File: config.mk
export PLATFORM = ihp-sg13g2
export DESIGN_NAME = uart_tx_arbiter
export DESIGN_NICKNAME = d
export VERILOG_FILES = /design/src/rtl/uart_pkg.sv /design/src/rtl/rr_pick2.sv /design/src/rtl/uart_tx_arbiter.sv
export SDC_FILE = /design/constraint.sdc
export NUM_CORES = 1
export LEC_CHECK = 0
export ABC_AREA = 0
export BUFFER_PORTS_ARGS = -buffer_cell sg13g2_buf_1
export CORE_MARGIN = 35
export CORE_UTILIZATION = 40
export DETAILED_ROUTE_END_ITERATION = 12
export HOLD_SLACK_MARGIN = 0.08
export PLACE_DENSITY = 0.63
export RECOVER_POWER = 100
export SYNTH_ARGS = -nofsm -noshare
export SYNTH_HDL_FRONTEND = slang
export SYNTH_SLANG_ARGS = --single-unit
File: constraint.sdc
create_clock -name clk -period 1.3 [get_ports clk]
set_input_delay 0.26 -clock clk [delete_from_list [all_inputs] [get_ports clk]]
set_output_delay 0.26 -clock clk [all_outputs]
set_load 0.01 [all_outputs]
File: src/rtl/uart_pkg.sv
// Shared definitions for the UART transmit arbiter: FSM states, channel
// indices and the default start-handshake timeout.
package uart_pkg;

  typedef enum logic [2:0] {
    ARB_IDLE,
    ARB_POP,
    ARB_WAIT_DATA,
    ARB_START,
    ARB_WAIT_DONE
  } arb_state_t;

  localparam logic CH0 = 1'b0;
  localparam logic CH1 = 1'b1;

  localparam int unsigned START_TO_DEFAULT = 255;

  function automatic logic [1:0] ch_onehot(input logic ch);
    return (ch == CH1) ? 2'b10 : 2'b01;
  endfunction

endpackage

File: src/rtl/rr_pick2.sv
// Combinational two-way selector: fixed priority (ch0 first) or round-robin
// against the last-served channel.
module rr_pick2
  import uart_pkg::*;
(
  input  logic empty0,
  input  logic empty1,
  input  logic last,
  input  logic prio_mode,
  output logic winner,
  output logic any
);

  always_comb begin
    any    = !empty0 || !empty1;
    winner = CH0;
    if (prio_mode || last == CH1) begin
      winner = empty0 ? CH1 : CH0;
    end else begin
      winner = empty1 ? CH0 : CH1;
    end
  end

endmodule

File: src/rtl/uart_tx_arbiter.sv
// Shares one UART sender between two byte FIFOs: pops one byte from the
// granted FIFO, runs the start/busy/done handshake, then re-arbitrates.
module uart_tx_arbiter
  import uart_pkg::*;
#(
  parameter int unsigned RD_LAT   = 1,
  parameter int unsigned START_TO = START_TO_DEFAULT,
  parameter int unsigned CNT_W    = 8
) (
  input  logic             clk,
  input  logic             rst_n,
  input  logic             en,
  input  logic             prio_mode,
  input  logic             empty0,
  input  logic [7:0]       data0,
  output logic             rd_en0,
  input  logic             empty1,
  input  logic [7:0]       data1,
  output logic             rd_en1,
  output logic [7:0]       tx_data,
  output logic             tx_start,
  input  logic             tx_busy,
  input  logic             tx_done,
  output logic [1:0]       grant,
  output logic             busy,
  output logic [CNT_W-1:0] cnt0,
  output logic [CNT_W-1:0] cnt1,
  output logic             timeout_err
);

  localparam int unsigned LAT_W = $clog2(RD_LAT + 1);
  localparam int unsigned TMR_W = $clog2(START_TO + 1);

  arb_state_t       state, state_nxt;
  logic             owner, owner_nxt;
  logic             last, last_nxt;
  logic [LAT_W-1:0] lat_cnt, lat_cnt_nxt;
  logic [TMR_W-1:0] tmr, tmr_nxt;

  logic             rd_en0_nxt, rd_en1_nxt;
  logic [7:0]       tx_data_nxt;
  logic             tx_start_nxt;
  logic [1:0]       grant_nxt;
  logic             busy_nxt;
  logic [CNT_W-1:0] cnt0_nxt, cnt1_nxt;
  logic             timeout_err_nxt;

  logic             pick_winner;
  logic             pick_any;

  rr_pick2 u_pick (
    .empty0    (empty0),
    .empty1    (empty1),
    .last      (last),
    .prio_mode (prio_mode),
    .winner    (pick_winner),
    .any       (pick_any)
  );

  always_ff @(posedge clk or negedge rst_n) begin
    if (!rst_n) begin
      state       <= ARB_IDLE;
      owner       <= CH0;
      last        <= CH1;
      lat_cnt     <= '0;
      tmr         <= '0;
      rd_en0      <= 1'b0;
      rd_en1      <= 1'b0;
      tx_data     <= '0;
      tx_start    <= 1'b0;
      grant       <= '0;
      busy        <= 1'b0;
      cnt0        <= '0;
      cnt1        <= '0;
      timeout_err <= 1'b0;
    end else begin
      state       <= state_nxt;
      owner       <= owner_nxt;
      last        <= last_nxt;
      lat_cnt     <= lat_cnt_nxt;
      tmr         <= tmr_nxt;
      rd_en0      <= rd_en0_nxt;
      rd_en1      <= rd_en1_nxt;
      tx_data     <= tx_data_nxt;
      tx_start    <= tx_start_nxt;
      grant       <= grant_nxt;
      busy        <= busy_nxt;
      cnt0        <= cnt0_nxt;
      cnt1        <= cnt1_nxt;
      timeout_err <= timeout_err_nxt;
    end
  end

  // Every output is computed one state ahead so it can be registered;
  // rd_en is raised on the IDLE->POP transition and therefore lives in POP only.
  always_comb begin
    state_nxt       = state;
    owner_nxt       = owner;
    last_nxt        = last;
    lat_cnt_nxt     = lat_cnt;
    tmr_nxt         = tmr;
    rd_en0_nxt      = 1'b0;
    rd_en1_nxt      = 1'b0;
    tx_data_nxt     = tx_data;
    tx_start_nxt    = tx_start;
    grant_nxt       = grant;
    cnt0_nxt        = cnt0;
    cnt1_nxt        = cnt1;
    timeout_err_nxt = timeout_err;

    unique case (state)
      ARB_IDLE: begin
        if (en && pick_any) begin
          owner_nxt  = pick_winner;
          grant_nxt  = ch_onehot(pick_winner);
          rd_en0_nxt = (pick_winner == CH0);
          rd_en1_nxt = (pick_winner == CH1);
          state_nxt  = ARB_POP;
        end
      end

      ARB_POP: begin
        lat_cnt_nxt = '0;
        state_nxt   = ARB_WAIT_DATA;
      end

      ARB_WAIT_DATA: begin
        if (lat_cnt == LAT_W'(RD_LAT - 1)) begin
          tx_data_nxt  = (owner == CH1) ? data1 : data0;
          tx_start_nxt = 1'b1;
          tmr_nxt      = '0;
          state_nxt    = ARB_START;
        end else begin
          lat_cnt_nxt = lat_cnt + LAT_W'(1);
        end
      end

      ARB_START, ARB_WAIT_DONE: begin
        if (tx_done) begin
          tx_start_nxt = 1'b0;
          last_nxt     = owner;
          grant_nxt    = '0;
          state_nxt    = ARB_IDLE;
          if (owner == CH1) cnt1_nxt = cnt1 + CNT_W'(1);
          else              cnt0_nxt = cnt0 + CNT_W'(1);
        end else if (state == ARB_START) begin
          if (tx_busy) begin
            tx_start_nxt = 1'b0;
            state_nxt    = ARB_WAIT_DONE;
          end else if (tmr == TMR_W'(START_TO - 1)) begin
            tx_start_nxt    = 1'b0;
            timeout_err_nxt = 1'b1;
            grant_nxt       = '0;
            state_nxt       = ARB_IDLE;
          end else begin
            tmr_nxt = tmr + TMR_W'(1);
          end
        end
      end

      default: begin
        tx_start_nxt = 1'b0;
        grant_nxt    = '0;
        state_nxt    = ARB_IDLE;
      end
    endcase

    busy_nxt = (state_nxt != ARB_IDLE);
  end

endmodule

File: ihp-sg13g2_excerpts/config.mk
# Some lines of ihp-sg13g2/config.mk
# The design's config.mk overrides what is set with ?=.
export DONT_USE_CELLS += \
sg13g2_lgcp_1 \
sg13g2_sighold \
sg13g2_slgcp_1 \
sg13g2_dfrbp_2
export MIN_ROUTING_LAYER    ?= Metal2
export MAX_ROUTING_LAYER    ?= Metal5
File: ihp-sg13g2_excerpts/tech.lef
# Some lines of ihp-sg13g2/lef/sg13g2_tech.lef
LAYER Metal2
  TYPE ROUTING ;
  DIRECTION VERTICAL ;
  PITCH 0.48 ;
  WIDTH 0.20 ;
END Metal2
LAYER Metal3
  TYPE ROUTING ;
  DIRECTION HORIZONTAL ;
  PITCH 0.42 ;
  WIDTH 0.20 ;
END Metal3
LAYER Metal4
  TYPE ROUTING ;
  DIRECTION VERTICAL ;
  PITCH 0.48 ;
  WIDTH 0.20 ;
END Metal4
LAYER Metal5
  TYPE ROUTING ;
  DIRECTION HORIZONTAL ;
  PITCH 0.42 ;
  WIDTH 0.20 ;
END Metal5
# Some lines of ihp-sg13g2/lef/sg13g2_stdcell.lef
SITE CoreSite
  CLASS CORE ;
  SIZE 0.48 BY 3.78 ;
END CoreSite
File: ihp-sg13g2_excerpts/setRC.tcl
# Some lines of ihp-sg13g2/setRC.tcl
# Resistance in kohm and capacitance in pF, per um of wire. Final timing uses extracted values instead.
set_layer_rc -layer Metal2 -resistance 2.53519E-03 -capacitance 1.69121E-04
set_layer_rc -layer Metal3 -resistance 1.54329E-03 -capacitance 1.82832E-04
set_layer_rc -layer Metal4 -resistance 6.31424E-04 -capacitance 1.66454E-04
set_layer_rc -layer Metal5 -resistance 6.84051E-04 -capacitance 8.57431E-05
set_wire_rc -signal -resistance 2.07259E-03 -capacitance 1.73072E-04
set_wire_rc -clock -resistance 2.48603E-03 -capacitance 1.44812E-04
File: ihp-sg13g2_excerpts/cells.lib
/* Excerpt of the cell library that the flow read, with its values unchanged. Cells: for some kinds
   of gate, the type with the most instances after synthesis (run 1). It also covers part of the
   worst setup path after layout (run 1). Delay tables are given for some arcs of that path, cut to
   the rows and columns near its slews and loads. Where several tables fit an arc's edges, the
   slowest sets its delay; tables that set no delay on this path are left out. Everything else is
   left out. */
/* ihp-sg13g2/lib/sg13g2_stdcell_typ_1p20V_25C.lib */
library (sg13g2_stdcell_typ_1p20V_25C) {
  delay_model : table_lookup;
  capacitive_load_unit (1,pf);
  leakage_power_unit : "1pW";
  time_unit : "1ns";
  voltage_unit : "1V";
  nom_temperature : 25;
  nom_voltage : 1.2;
  operating_conditions (sg13g2_stdcell_typ_1p20V_25C) {
    process : 1;
    temperature : 25;
    voltage : 1.2;
  }
  lu_table_template (TIMING_DELAY_7x7ds1) {
    variable_1 : input_net_transition;
    variable_2 : total_output_net_capacitance;
  }
  cell (sg13g2_a22oi_1) {
    area : 10.8486;
    pin (Y) {
      direction : "output";
      function : "!((A1*A2)+(B1*B2))";
      timing () {
        related_pin : "A1";
        timing_sense : negative_unate;
        timing_type : combinational;
        when : "(A2 * B1)";
        cell_fall (TIMING_DELAY_7x7ds1) {
          index_1 ("0.0966, 0.174, 0.3294");
          index_2 ("0.001, 0.0234");
          values ( \
            "0.0760862, 0.181709", \
            "0.0964667, 0.219119", \
            "0.125164, 0.278817" \
          );
        }
      }
    }
    pin (A1) {
      direction : "input";
      capacitance : 0.00310361;
      rise_capacitance : 0.00308057;
      fall_capacitance : 0.00312665;
    }
    pin (A2) {
      direction : "input";
      capacitance : 0.00309569;
      rise_capacitance : 0.00314706;
      fall_capacitance : 0.00304433;
    }
    pin (B1) {
      direction : "input";
      capacitance : 0.00303787;
      rise_capacitance : 0.00317505;
      fall_capacitance : 0.0029007;
    }
    pin (B2) {
      direction : "input";
      capacitance : 0.00301539;
      rise_capacitance : 0.00307879;
      fall_capacitance : 0.002952;
    }
  }
  cell (sg13g2_buf_1) {
    area : 7.2576;
    pin (X) {
      direction : "output";
      function : "A";
      timing () {
        related_pin : "A";
        timing_sense : positive_unate;
        timing_type : combinational;
        cell_fall (TIMING_DELAY_7x7ds1) {
          index_1 ("0.0186, 0.0966, 0.174");
          index_2 ("0.0234, 0.039");
          values ( \
            "0.107891, 0.142774", \
            "0.142136, 0.177085", \
            "0.163464, 0.198522" \
          );
        }
      }
    }
    pin (A) {
      direction : "input";
      capacitance : 0.00226339;
      rise_capacitance : 0.00229273;
      fall_capacitance : 0.00223405;
    }
  }
  cell (sg13g2_dfrbpq_1) {
    area : 48.9888;
    cell_leakage_power : 510.516;
    pin (Q) {
      direction : "output";
      function : "IQ";
      timing () {
        related_pin : "CLK";
        timing_sense : non_unate;
        timing_type : rising_edge;
        cell_rise (TIMING_DELAY_7x7ds1) {
          index_1 ("0.0186, 0.0966");
          index_2 ("0.0234, 0.039");
          values ( \
            "0.221556, 0.264872", \
            "0.259702, 0.303134" \
          );
        }
      }
    }
    pin (CLK) {
      direction : "input";
      capacitance : 0.00276968;
      rise_capacitance : 0.00296935;
      fall_capacitance : 0.00253673;
    }
    pin (D) {
      direction : "input";
      capacitance : 0.00141962;
      rise_capacitance : 0.00140953;
      fall_capacitance : 0.00142972;
    }
    pin (RESET_B) {
      direction : "input";
      capacitance : 0.00508666;
      rise_capacitance : 0.00509659;
      fall_capacitance : 0.00507838;
    }
    ff (IQ,IQN) {
      clear : "RESET_B'";
      clocked_on : "CLK";
      next_state : "D";
    }
  }
  cell (sg13g2_inv_1) {
    area : 5.4432;
    cell_leakage_power : 63.0032;
    pin (Y) {
      direction : "output";
      function : "!(A)";
    }
    pin (A) {
      direction : "input";
      capacitance : 0.00286745;
      rise_capacitance : 0.0029192;
      fall_capacitance : 0.00281571;
    }
  }
  cell (sg13g2_nand2_1) {
    area : 7.2576;
    cell_leakage_power : 81.2456;
    pin (Y) {
      direction : "output";
      function : "!(A*B)";
    }
    pin (A) {
      direction : "input";
      capacitance : 0.00288593;
      rise_capacitance : 0.00292764;
      fall_capacitance : 0.00284422;
    }
    pin (B) {
      direction : "input";
      capacitance : 0.00297812;
      rise_capacitance : 0.00309603;
      fall_capacitance : 0.0028602;
    }
  }
  cell (sg13g2_nor2b_1) {
    area : 9.072;
    pin (Y) {
      direction : "output";
      function : "!(A+!B_N)";
      timing () {
        related_pin : "B_N";
        timing_sense : positive_unate;
        timing_type : combinational;
        cell_rise (TIMING_DELAY_7x7ds1) {
          index_1 ("0.0966, 0.174");
          index_2 ("0.001, 0.0234");
          values ( \
            "0.105429, 0.236985", \
            "0.126989, 0.258726" \
          );
        }
      }
    }
    pin (A) {
      direction : "input";
      capacitance : 0.00292348;
      rise_capacitance : 0.00299738;
      fall_capacitance : 0.00284958;
    }
    pin (B_N) {
      direction : "input";
      capacitance : 0.00226593;
      rise_capacitance : 0.00229613;
      fall_capacitance : 0.00223574;
    }
  }
  cell (sg13g2_nor4_1) {
    area : 10.8864;
    pin (Y) {
      direction : "output";
      function : "!(A+B+C+D)";
      timing () {
        related_pin : "B";
        timing_sense : negative_unate;
        timing_type : combinational;
        cell_rise (TIMING_DELAY_7x7ds1) {
          index_1 ("0.0966, 0.174, 0.3294");
          index_2 ("0.001, 0.0234, 0.039");
          values ( \
            "0.136035, 0.404107, 0.587948", \
            "0.152795, 0.425111, 0.609337", \
            "0.176436, 0.465207, 0.650311" \
          );
        }
      }
    }
    pin (A) {
      direction : "input";
      capacitance : 0.00298675;
      rise_capacitance : 0.0029524;
      fall_capacitance : 0.00302109;
    }
    pin (B) {
      direction : "input";
      capacitance : 0.003003;
      rise_capacitance : 0.00299387;
      fall_capacitance : 0.00301212;
    }
    pin (C) {
      direction : "input";
      capacitance : 0.00297233;
      rise_capacitance : 0.00298617;
      fall_capacitance : 0.00295848;
    }
    pin (D) {
      direction : "input";
      capacitance : 0.00283259;
      rise_capacitance : 0.00292446;
      fall_capacitance : 0.00274073;
    }
  }
  cell (sg13g2_xnor2_1) {
    area : 14.5152;
    pin (Y) {
      direction : "output";
      function : "!(A^B)";
      timing () {
        related_pin : "B";
        timing_sense : positive_unate;
        timing_type : combinational;
        when : "A";
        cell_rise (TIMING_DELAY_7x7ds1) {
          index_1 ("0.0966, 0.174, 0.3294");
          index_2 ("0.001, 0.0234");
          values ( \
            "0.100331, 0.168662", \
            "0.121679, 0.190904", \
            "0.151833, 0.223555" \
          );
        }
      }
    }
    pin (A) {
      direction : "input";
      capacitance : 0.00562179;
      rise_capacitance : 0.00565498;
      fall_capacitance : 0.0055886;
    }
    pin (B) {
      direction : "input";
      capacitance : 0.00508831;
      rise_capacitance : 0.00510961;
      fall_capacitance : 0.00506701;
    }
  }
}
# After elaboration in Yosys (flattened, before gate mapping)
# Cells that the tools add are included.
[totals]
regBits = 45
input_bits = 24
output_inout_bits = 31
wordCells = 97
[op_classes]
addsub = 4
eq_ne = 15
mux = 36
bitwise_logic = 7
n_reduce_logical = 21
[ops]
columns = ["operator", "n"]
rows = [
  ["8-bit two-way mux", 6],
  ["8-bit by 1-bit adder with 8-bit output, second input constant", 3],
  ["3-bit two-way mux", 6],
  ["8-bit case mux with 2 select lines", 1],
  ["1-bit two-way mux", 13],
  ["2-bit two-way mux", 6],
  ["2-bit != test, second input constant", 6],
  ["3-bit case mux with 4 select lines", 1],
  ["5-bit AND reduction", 2],
  ["3-bit != test, second input constant", 3],
  ["8-bit == test, second input constant", 1],
  ["1-bit inverter", 7],
  ["3-bit by 2-bit == test with 1-bit output, second input constant", 2],
  ["2-bit case mux with 3 select lines", 1],
  ["2-bit AND reduction", 3],
  ["3-bit AND reduction", 2],
  ["6-bit AND reduction", 1],
  ["2-bit OR reduction", 3],
  ["4-bit != test, second input constant", 1],
  ["4-bit AND reduction", 1],
  ["2-bit nonzero test", 2],
  ["3-bit by 1-bit == test with 1-bit output, second input constant", 1],
  ["3-bit == test, second input constant", 1],
  ["3-bit logical NOT", 1],
  ["7 further kinds", 9],
]

# Longest topological paths before layout
# Gate-level depths: netlist (run 1).
[depth]
depth_word = 7
ltp_mapped = 7
ltp_nobuf = 4

# Modules after synthesis
# From an unflattened synthesis (run 1), not the netlist that was laid out.
[unflattened]
cells_unflattened = 226
hier_area_um2 = 3984.3
[by_module_without_submodules]
columns = ["module", "n_inst", "cells_per_inst", "area_each_um2", "seq_area_each_um2"]
rows = [
  ["uart_tx_arbiter", 1, 222, 3942.6, 2155.5],
  ["rr_pick2", 1, 4, 41.7, 0.0],
]

# Worst setup path before layout (run 1)
# Ideal clock, no wire load.
[synth_timing]
path_kind = "input-to-reg"
startpoint = "input port tx_done"
endpoint = "register tmr[4]"
setup_time_ns = 0.118
arrival_time_ns = 0.854
required_time_ns = 1.182
path_slack_ns = 0.328
path_stages = 5
n_path_buf = 1
path_cell_list = "or2_1 -> buf_1 -> nor3_2 -> nand3_1 -> mux2_1"
[synth_via]
elab_chain_cells = 2
[synth_lines]
columns = ["element", "line_no", "text"]
rows = [
  ["start, declared", "uart_tx_arbiter.sv:23", "input logic tx_done,"],
  ["2-bit != test (no line)", "-", ""],
  ["6-bit AND reduction (no line)", "-", ""],
  ["end signal, assigned", "uart_tx_arbiter.sv:81", "tmr <= tmr_nxt;"],
  ["end, declared", "uart_tx_arbiter.sv:38", "logic [TMR_W-1:0] tmr, tmr_nxt;"],
]
# No other way between the ends.
# A chain may end at the register's enable or synchronous reset.

# Final worst setup path (run 1)
[layout_timing]
startpoint = "register state[2]"
endpoint = "register cnt0[5]"
[layout_via]
elab_chain_cells = 3
word_cells_on_any_way = 4
cone_classes = "eq/ne: 2; reduce/logical: 2"
[layout_lines]
columns = ["element", "line_no", "text"]
rows = [
  ["start, declared", "uart_tx_arbiter.sv:34", "arb_state_t state, state_nxt;"],
  ["start signal, assigned", "uart_tx_arbiter.sv:77", "state <= state_nxt;"],
  ["3-bit by 2-bit == test with 1-bit output or 3-bit == test (tied branches)", "uart_tx_arbiter.sv:111", "unique case (state)"],
  ["2-bit OR reduction (*)", "uart_tx_arbiter.sv:111", ""],
  ["3-bit AND reduction (no line) (*)", "-", ""],
  ["end signal, assigned", "uart_tx_arbiter.sv:88", "cnt0 <= cnt0_nxt;"],
  ["end, declared", "uart_tx_arbiter.sv:26", "output logic [CNT_W-1:0] cnt0,"],
]
# Every way passes the cells marked *; elsewhere a longest branch is shown, timed or not.

# The excerpt's cells in the synthesized netlist (run 1)
[synth_cell_usage]
columns = ["lib_cell", "n", "area_um2"]
rows = [
  ["dfrbpq_1", 44, 2155.5],
  ["inv_1", 19, 103.4],
  ["nand2_1", 16, 116.1],
  ["xnor2_1", 12, 174.2],
  ["nor4_1", 6, 65.3],
  ["nor2b_1", 5, 45.4],
  ["buf_1", 5, 36.3],
  ["a22oi_1", 2, 21.7],
  ["other types (23)", 113, 1212.0],
  ["total", 222, 3929.9],
]

# Slew, load and delay along the final worst setup path (run 1)
# Extracted parasitics: loads include the wires, and delays are computed at the effective capacitance, not at the whole load.
[layout_path_start]
path_kind = "reg-to-reg"
launch_clock_arrival_ns = 0.2251
[layout_path_arcs]
columns = ["lib_cell", "pins", "edge_in_out", "input_wire_delay_ns", "input_transition_ns", "fanout", "load_cap_pF", "arc_delay_ns", "out_arrival_ns"]
rows = [
  ["dfrbpq_1", "CLK -> Q", "rise -> rise", 0.0000, 0.0430, 8, 0.0364, 0.2695, 0.4946],
  ["nor2b_1", "B_N -> Y", "rise -> rise", 0.0004, 0.1530, 2, 0.0089, 0.1676, 0.6625],
  ["a22oi_1", "A1 -> Y", "rise -> fall", 0.0000, 0.1004, 2, 0.0074, 0.1072, 0.7698],
  ["buf_1", "A -> X", "fall -> fall", 0.0001, 0.0776, 8, 0.0338, 0.1566, 0.9265],
  ["nor4_1", "B -> Y", "fall -> rise", 0.0005, 0.1102, 1, 0.0061, 0.1998, 1.1267],
  ["xnor2_1", "B -> Y", "rise -> rise", 0.0001, 0.1725, 1, 0.0017, 0.1234, 1.2501],
]
[layout_capture]
arrival_time_ns = 1.2501
required_time_ns = 1.3998
path_slack_ns = 0.1497

==> qor.yml, run 1 <==
start_util_pct: 42.1
hpwlAfterDp_um: 6440
yosysWarnings: 1
ir_drop_mv: 10.8
cts_resized: 0
rsz0062_at_grt: "false"
routed_via_density: 5.70
p_per_area_mw_per_mm2: 917
dieArea_mm2: 0.0286
regArea_mm2: 0.00216
antenna_found_initial: 0
multi_input_area_mm2: 0.00152
clock-sinks: 44
ios: 55
die_w_um: 169
fmax_ghz: 0.869
final.min_clock_period_ns: 1.15
cts_buffer_depth: 2
n_tap_cell: 0
syn_nets: 246
drt-total-wl_um: 7830
grt_pass1_wl_um: 11800
htreeDepth: 3
place_congestion: 0.488
first_pass_iters: 4
ys_types: 31
first_global_vias: 1760
critPathMaxStageDelay_ns: 0.27
drt-initial-drc-count: 90
hp-class: "in -> reg"
worst-path-max-fanout: 8
fill_cells: 567
maxCapViolations: 0
syn2layout_area_growth_pct: 14.0
drive_gt1_share_pct: 4.00
clk_pin_slew_ns: 0.04
ys_seq_area_share_pct: 54.8
die_y_um: 169
slew-limit-headroom_pct: 89.9
cts-root-buf: "buf_4"
cp-end-kind: "register"
wl_per_cell_um: 26.1
detail-route-antenna-nets: 0
grtUsageTotal_pct: 3.73
grt_start_max_net_pins: 9
crit_type: "reg -> reg"
final_util_pct: 48.0
final_nets: 322
grt_overflow: 0
slew_viol_final: 0
hold_slack_ns: 0.249
drc: 0
final_hold_viol_count: 0
worst_ep_required_time_ns: 1.40
postCtsHoldBufs: 0
netlist_instances: 222
synth_seq_cells: 44
numCtsBuffers: 9
core_mm2: 0.00934
synth.avg_cell_area_um2: 17.7
vias: 1709
cts_tree: "built"
antenna-diode-count: 0
critPathArrivalTime_ns: 1.25
critical_path.cell_chain: "nor2b_1 -> a22oi_1 -> buf_1 -> nor4_1 -> xnor2_1"
netlist_area_mm2: 0.00393
setup_viol: 0
slowest_stage: "dfrbpq_1"
final_cells: 300
drv_fanout: 0
min_period_over_period_pct: 88.5
p_leak_nw: 319
num_rows: 25
postCtsSetupRepairBufs: 0
placed_cells: 287
io_buffers: 54
finClkSkew_ns: 0.00280
worst_pin_slew_ns: 0.254
insertion_delay_ns: 0.23
setup_tns_ns: 0
worstSetupStartpointType: "register"
outcome: "complete, no violations"
[registers in the layout, summed over array words and instances, names as in the netlist]
| register | count |
|---|---|
| cnt1 | 8 |
| rd_en0 | 1 |
| timeout_err | 1 |
| grant | 2 |
| cnt0 | 8 |
| last | 1 |
| state | 3 |
| tx_data | 8 |
| busy | 1 |
| tmr | 8 |
| tx_start | 1 |
| owner | 1 |
| rd_en1 | 1 |
[routing by layer]
metal	global-route usage, %	vias up	routed length (um)
Metal5	0	-	0
Metal4	0	0	78
Metal3	5.70	20	3230
Metal2	9.61	749	4520
Metal1	-	940	-
[placed cells by master, fill, tap and decap left out, types with 3 or more instances in the layout]
| master | instances |
|---|---|
| nor2_1 | 12 |
| buf_4 | 9 |
| xor2_1 | 9 |
| buf_1 | 76 |
| xnor2_1 | 12 |
| inv_1 | 23 |
| nor2b_1 | 5 |
| a21oi_1 | 15 |
| and2_1 | 12 |
| mux2_1 | 3 |
| nor3_1 | 10 |
| nand3b_1 | 4 |
| nand4_1 | 8 |
| dfrbpq_1 | 44 |
| nand2_1 | 17 |
| nand3_1 | 9 |
| o21ai_1 | 12 |
| nor4_1 | 6 |
[final cells by class]
cell class / instances / area share [%]
Clock buffer: 9 / 2.91
Clock inverter: 4 / 0.486
Inverter: 19 / 2.31
Multi-Input combinational cell: 148 / 33.9
Sequential cell: 44 / 48.1
Timing Repair Buffer: 76 / 12.3
[critical path, delay by kind of cell (launching register included)]
family | cells | cell delay, ns
simple gates | 2 | 0.37
flops | 1 | 0.27
buf+inv | 1 | 0.16
xor+xnor | 1 | 0.12
compound gates | 1 | 0.11
[through the flow]
| step | worst slack [ns] | total power [mW] | cell area (um^2) |
|---|---|---|---|
| after detailed placement | 0.0898 | 3.63 | 4370 |
| after floorplan | 0.328 | 3.27 | 3930 |
| after global routing | 0.0568 | 4.37 | 4480 |
| final | 0.150 | 4.11 | 4480 |
| after CTS | 0.157 | 4.18 | 4520 |
| after global placement | 0.0818 | 3.62 | 4370 |
[synthesized netlist by cell type, drive strengths merged]
cell type | number | share of area, %
dfrbpq | 44 | 55
inv | 19 | 2.6
nand2 | 17 | 3.2
a21oi | 15 | 3.5
and2 | 12 | 2.8
nor2 | 12 | 2.2
o21ai | 12 | 2.8
xnor2 | 12 | 4.4
buf | 11 | 3.8
nor3 | 11 | 2.7
nand3 | 9 | 2.1
xor2 | 9 | 3.3
nand4 | 8 | 2.2
nor4 | 7 | 2.2
nor2b | 5 | 1.2
nand3b | 4 | 1.3
mux2 | 3 | 1.4
or2 | 3 | 0.74
a21o | 2 | 0.65
a22oi | 2 | 0.55
nand2b | 2 | 0.46
a221oi | 1 | 0.37
and3 | 1 | 0.32
and4 | 1 | 0.37
[cells by family after synthesis]
logic type | count (synthesis) | share of synthesized area [%]
mux | 3 | 1.39
simple gates | 92 | 21.8
xor+xnor | 21 | 7.76
compound gates | 32 | 7.80
flops | 44 | 54.8
buf+inv | 30 | 6.42
[report_power, final]
| part | total, mW | switching, mW | internal, mW |
|---|---|---|---|
| clock network | 0.550 | 0.286 | 0.263 |
| logic | 1.03 | 0.624 | 0.410 |
| registers | 2.53 | 0.189 | 2.34 |
[final timing paths]
kind	endpoint	depth (start not counted)	slack, ns	start
setup / recovery	cnt0[5]$_DFFE_PN0P_	5	0.15	state[2]$_DFF_PN0_
hold / removal	tx_data[7]$_DFFE_PN0P_	3	0.25	data0[7]
setup reg to reg	cnt0[5]$_DFFE_PN0P_	5	0.15	state[2]$_DFF_PN0_
hold reg to reg	cnt0[7]$_DFFE_PN0P_	1	0.28	cnt0[7]$_DFFE_PN0P_
max in group asynchronous	cnt1[4]$_DFFE_PN0P_	3	0.46	rst_n
min in group asynchronous	tmr[7]$_DFFE_PN0P_	1	0.33	rst_n
Note: power is estimated with default switching activity, not from simulation.
==> inputs of run 2 (changes only) <==
--- a/config.mk
+++ b/config.mk
@@ -7,11 +7,13 @@
 export LEC_CHECK = 0
 export ABC_AREA = 0
 export BUFFER_PORTS_ARGS = -buffer_cell sg13g2_buf_1
+export CELL_PAD_IN_SITES_DETAIL_PLACEMENT = 0
+export CELL_PAD_IN_SITES_GLOBAL_PLACEMENT = 2
 export CORE_MARGIN = 35
-export CORE_UTILIZATION = 40
+export CORE_UTILIZATION = 36
 export DETAILED_ROUTE_END_ITERATION = 12
 export HOLD_SLACK_MARGIN = 0.08
-export PLACE_DENSITY = 0.63
+export PLACE_DENSITY = 0.82
 export RECOVER_POWER = 100
 export SYNTH_ARGS = -nofsm -noshare
 export SYNTH_HDL_FRONTEND = slang
==> run 2 against run 1 <==
Compared with the run above: hold slack worse by 0.0064 ns; clock skew is 0.0023 ns higher; design area is 0.36% lower; utilization is 4.3 points lower; final cell count stayed put; sequential power hardly changed; setup slack worse by 0.042 ns; sequential share of layout area is 0.18 points higher; global-route usage hardly changed; power is 0.65% higher; clock power is 3% higher; highest routed layer unchanged.
==> qor.yml, run 2 (synthesis gave the netlist of run 1 again) <==
p_per_area_mw_per_mm2: 926  # +1.0%
setup_viol: 0  # unchanged
io_buffers: 54  # unchanged
drt-total-wl_um: 8260  # +5.6%
setup_tns_ns: 0  # unchanged
dp_slack_ns: 0.0511  # -0.0387 ns
fmax_ghz: 0.839  # -3.5%
finClkSkew_ns: 0.00513  # +0.00233 ns
final_cell_mix: "75 x buf_1, 44 x dfrbpq_1, 23 x inv_1"
hpwlAfterDp_um: 6780  # +5.2%
cts-root-buf: "buf_4"
placed_area_mm2: 0.00432  # -1.1%
slew-limit-headroom_pct: 87.9  # -1.9 points
power.switching_mw: 1.12  # +2.3%
p_total_mw: 4.14  # +0.65%
htreeDepth: 3  # unchanged
grt_pass1_wl_um: 12400  # +5.8%
antenna_found_initial: 0  # unchanged
maxCapViolations: 0  # unchanged
ir_drop_mv: 8.44  # -22%
worst_ep_required_time_ns: 1.41  # about the same
postCtsHoldBufs: 0  # unchanged
slowest_stage: "dfrbpq_1"
wl_per_cell_um: 27.5  # +5.6%
drv_fanout: 0  # unchanged
detail-route-antenna-nets: 0  # unchanged
vias: 1716  # +0.41%
hold_slack_ns: 0.243  # -0.00644 ns
placed_cells: 285  # -0.70%
drive_gt1_share_pct: 3.67  # -0.33 points
fill_cells: 642  # +13%
p_leak_nw: 374  # +17%
final_util_pct: 43.6  # -4.3 points
num_rows: 26  # +4.0%
final.min_clock_period_ns: 1.19  # +0.0415 ns
rsz0062_at_grt: "false"
die_w_um: 174  # +3.2%
antenna-diode-count: 0  # unchanged
first_global_vias: 1828  # +3.9%
min_period_over_period_pct: 91.7  # +3.2 points
crit_type: "reg -> reg"
first_pass_iters: 4  # unchanged
start_util_pct: 38.4  # -3.7 points
grt_overflow: 0  # unchanged
grt_start_max_net_pins: 9  # unchanged
metal3WireLength_um: 3790  # +17%
worstSetupStartpointType: "register"
wl_metal2_um: 4460  # -1.3%
clk_pin_slew_ns: 0.05  # about the same
cts_tree: "built"
routed_via_density: 5.72  # +0.41%
final_nets: 322  # unchanged
final_hold_viol_count: 0  # unchanged
place_congestion: 0.515  # +5.4%
cp-end-kind: "register"
p_sw_share_pct: 27.2  # +0.45 points
critPathArrivalTime_ns: 1.31  # +0.06 ns
final_cell_area_mm2: 0.00447  # -0.36%
outcome: "complete, no violations"
die_y_um: 174  # +3.2%
p_clk_share_pct: 13.7  # +0.3 points
insertion_delay_ns: 0.23  # about the same
dieArea_mm2: 0.0304  # +6.4%
layout_setup_ws_ns: 0.108  # -0.0415 ns
final_cells: 300  # unchanged
numCtsBuffers: 9  # unchanged
critical_path.cell_chain: "nand3b_1 -> buf_1 -> nor3_1 -> nand3_1 -> mux2_1"
hp-class: "in -> reg"
p_comb_share_pct: 25.3  # about the same
slew_viol_final: 0  # unchanged
critPathMaxStageDelay_ns: 0.26  # about the same
multi_input_area_mm2: 0.00150  # -1.2%
clock-sinks: 44  # unchanged
worst_pin_slew_ns: 0.302  # +0.0481 ns
syn2layout_area_growth_pct: 13.6
power_frac_seq_pct: 61.0  # -0.5 points
cts_buffer_depth: 2  # unchanged
drc: 0  # unchanged
drt-initial-drc-count: 63  # -30%
ios: 55  # unchanged
regArea_mm2: 0.00216  # unchanged
mostFrequentLayoutCell: "buf_1"
worst-path-max-fanout: 8  # unchanged
path_buf_inv: 1  # unchanged
path_delay_family: "simple AND/OR/NAND/NOR gates"
intPower_mw: 3.01  # about the same
core_mm2: 0.0102  # +9.6%
n_tap_cell: 0  # unchanged
grtUsageTotal_pct: 3.70  # -0.025 points
metal4_length_um: 14  # -82%
[run 2: cell types whose count changed in the layout (fill, tap and decap cells not counted)]
cell / previous run / this run
nor4_1: 6 / 7
nor4_2: 1 / 0
nor3_1: 10 / 11
nor3_2: 1 / 0
buf_2: 0 / 1
buf_1: 76 / 75
[run 2: power groups by stage]
| stage | clock (mW) | combinational (mW) | sequential, mW |
|---|---|---|---|
| after global routing | 0.633 | 1.20 | 2.56 |
| after global placement | 0 | 1.06 | 2.55 |
| after floorplan | 0 | 0.697 | 2.57 |
| final | 0.567 | 1.05 | 2.52 |
| after detailed placement | 0 | 1.08 | 2.56 |
| after CTS | 0.586 | 1.08 | 2.53 |
[run 2: what timing repair did]
| item | CTS | global route |
|---|---|---|
| setup buffers | 0 | 2 |
| gates resized for setup | 0 | 0 |
| endpoints found under the setup margin | 0 | 1 |
[run 2: worst paths after layout]
kind	startpoint	end	slack (ns)	cells after the start
max	state[0]$_DFF_PN0_	tmr[4]$_DFFE_PN0P_	0.11	5
min	data0[7]	tx_data[7]$_DFFE_PN0P_	0.24	3
max reg2reg	state[0]$_DFF_PN0_	tmr[4]$_DFFE_PN0P_	0.11	5
min reg2reg	tx_data[7]$_DFFE_PN0P_	tx_data[7]$_DFFE_PN0P_	0.28	2
max in group asynchronous	rst_n	cnt0[5]$_DFFE_PN0P_	0.53	3
min in group asynchronous	rst_n	state[2]$_DFF_PN0_	0.39	1
[run 2: worst register-to-register path, stage delays in order, from the launching register on]
cell      delay, ns
dfrbpq_1       0.26
nand3b_1       0.10
buf_1          0.15
nor3_1         0.26
nand3_1        0.15
mux2_1         0.15
[run 2: per-layer routing]
metal,share of wire (%),track usage (%),vias to the layer above
Metal3,46,6.05,6
Metal5,0,0,-
Metal2,54,9.04,770
Metal4,0.17,0,0
Metal1,-,-,940
[run 2: final cells by class]
class,count,share of cell area (%)
multi-input cells,148,33.6
clock inverters,4,0.488
clock buffers,9,2.93
flip-flops and latches,44,48.3
inverters,19,2.32
repair buffers,76,12.4
==> inputs of run 3 (changes only) <==
--- a/config.mk
+++ b/config.mk
@@ -13,7 +13,7 @@
 export CORE_UTILIZATION = 36
 export DETAILED_ROUTE_END_ITERATION = 12
 export HOLD_SLACK_MARGIN = 0.08
-export PLACE_DENSITY = 0.82
+export PLACE_DENSITY_LB_ADDON = 0.1
 export RECOVER_POWER = 100
 export SYNTH_ARGS = -nofsm -noshare
 export SYNTH_HDL_FRONTEND = slang
==> run 3 against run 2 <==
Compared with the run above: hold slack got worse by 0.0019 ns; combinational power about the same; count of clock-buffer cells in the layout unchanged; design area increased by 0.20%; final cell count decreased by 0.33%; non-clock buffer count decreased by 1; largest cell class unchanged.
==> qor.yml, run 3 (synthesis gave the netlist of run 1 again) <==
routed_via_density: 5.73  # +0.22%
insertion_delay_ns: 0.23  # about the same
num_rows: 26  # unchanged
rrSetupSlack_ns: 0.14  # +0.04 ns
ios: 55  # unchanged
antenna-diode-count: 0  # unchanged
first_pass_iters: 3  # -1
cp-endpoint: "cnt0[2]$_DFFE_PN0P_"
slew-limit-headroom_pct: 90.7  # +2.7 points
placed_cells: 286  # +0.35%
ir_drop_mv: 6.44  # -24%
p_sw_share_pct: 27.7  # +0.48 points
grt_pass1_wl_um: 12300  # -1.3%
place_congestion: 0.558  # +8.4%
detail-route-antenna-nets: 0  # unchanged
drv_fanout: 0  # unchanged
final_cell_mix: "75 x buf_1, 44 x dfrbpq_1, 23 x inv_1"
grtUsageTotal_pct: 3.67  # -0.035 points
setup_viol: 0  # unchanged
io_buffers: 54  # unchanged
p_per_area_mw_per_mm2: 930  # +0.43%
drc: 0  # unchanged
clk_pin_slew_ns: 0.05  # about the same
hp-class: "in -> reg"
power_frac_seq_pct: 61.2  # +0.2 points
critPathArrivalTime_ns: 1.27  # -0.04 ns
cp-end-kind: "register"
final_cells: 299  # -0.33%
p_leak_nw: 374  # about the same
cts-root-buf: "buf_4"
placed_area_mm2: 0.00434  # +0.50%
postCtsSetupRepairBufs: 0  # unchanged
wl_per_cell_um: 27.5  # about the same
drt-total-wl_um: 8230  # -0.35%
slew_viol_final: 0  # unchanged
p_clk_share_pct: 13.8  # about the same
worst-path-max-fanout: 7  # -1
cts_resized: 0  # unchanged
mostFrequentLayoutCell: "buf_1"
die_y_um: 174  # unchanged
rsz0062_at_grt: "false"
numCtsBuffers: 9  # unchanged
final.min_clock_period_ns: 1.16  # -0.0353 ns
cts_buffer_depth: 2  # unchanged
cts_tree: "built"
die_w_um: 174  # unchanged
drt-initial-drc-count: 52  # -17%
antenna_found_initial: 0  # unchanged
r2r_end: "cnt0[2]$_DFFE_PN0P_"
worst_ep_required_time_ns: 1.41  # about the same
p_comb_share_pct: 25.0  # -0.3 points
intPower_mw: 3.01  # about the same
hpwlAfterDp_um: 6700  # -1.1%
r2r-start: "state[2]$_DFF_PN0_"
outcome: "complete, no violations"
n_tap_cell: 0  # unchanged
setup_tns_ns: 0  # unchanged
core_mm2: 0.0102  # unchanged
htreeDepth: 3  # unchanged
setup.worst_path.start: "state[2]$_DFF_PN0_"
final_cell_area_mm2: 0.00447  # +0.20%
final_hold_viol_count: 0  # unchanged
p_total_mw: 4.16  # +0.63%
grt_overflow: 0  # unchanged
fmax_ghz: 0.865  # +3.1%
first_global_vias: 1836  # +0.44%
power.switching_mw: 1.15  # +2.4%
worst-r2r-cell-count: 6  # +1
dieArea_mm2: 0.0304  # unchanged
finClkSkew_ns: 0.00438  # -0.000747 ns
worst_pin_slew_ns: 0.234  # -0.0680 ns
clock-sinks: 44  # unchanged
worstSetupStartpointType: "register"
drive_gt1_share_pct: 4.01  # +0.35 points
vias: 1714  # -0.12%
start_util_pct: 38.4  # unchanged
min_period_over_period_pct: 89.0  # -2.7 points
final_nets: 321  # -0.31%
syn2layout_area_growth_pct: 13.9
postCtsHoldBufs: 0  # unchanged
grt_start_max_net_pins: 9  # unchanged
maxCapViolations: 0  # unchanged
crit_type: "reg -> reg"
run 3: cell count changes in the layout (fill, tap and decap cells not counted):
cell,previous run,this run
buf_2,1,0
nor4_1,7,6
nor4_2,0,1
nor3_2,0,1
nor3_1,11,10
run 3: layer usage:
layer   part of all wire [%]  routed length (um)  vias up  track usage (%)
Metal5                     0                   0        -                0
Metal4                  0.32                  26        0                0
Metal3                    53                4370        8             7.02
Metal2                    47                3840      768             7.66
Metal1                     -                   -      938                -
run 3: worst max-delay path: stages (launching register included):
cell,delay [ns]
dfrbpq_1,0.23
nor2b_1,0.15
a22oi_1,0.13
buf_1,0.17
buf_1,0.12
nor3_1,0.12
xor2_1,0.12
run 3: power by group through the flow:
stage / combinational (mW) / sequential [mW] / clock (mW)
2_1_floorplan: 0.697 / 2.57 / 0
3_3_place_gp: 1.08 / 2.57 / 0
3_5_place_dp: 1.08 / 2.58 / 0
4_1_cts: 1.09 / 2.56 / 0.595
5_1_grt: 1.18 / 2.59 / 0.634
6_report: 1.04 / 2.55 / 0.573
run 3: how the worst min path moves through the flow:
stage / from / endpoint / slack [ns] / cells after the start
3_5_place_dp: cnt1[7]$_DFFE_PN0P_ / cnt1[7]$_DFFE_PN0P_ / 0.27 / 1
5_1_grt: en / rd_en0$_DFF_PN0_ / 0.23 / 3
6_report: en / rd_en0$_DFF_PN0_ / 0.24 / 3
3_3_place_gp: cnt1[7]$_DFFE_PN0P_ / cnt1[7]$_DFFE_PN0P_ / 0.26 / 1
4_1_cts: data0[1] / tx_data[1]$_DFFE_PN0P_ / 0.23 / 3
2_1_floorplan: last$_DFFE_PN1P_ / last$_DFFE_PN1P_ / 0.27 / 2
run 3: final cells by class:
class                      instances  area [um^2]
clock buffer                       9          131
timing repair buffer              75          544
multi-input combinational        148         1520
sequential                        44         2160
clock inverter                     4         21.8
inverter                          19          103
fill                             650         5760
run 3: through the flow:
stage | setup WS (ns) | util, % | hold slack [ns]
after floorplan | 0.328 | - | 0.269
after global placement | 0.0932 | 42.4 | 0.264
after detailed placement | 0.0652 | 42.4 | 0.268
after CTS | 0.139 | 43.9 | 0.230
after global routing | 0.0241 | 43.7 | 0.232
final | 0.143 | 43.7 | 0.241
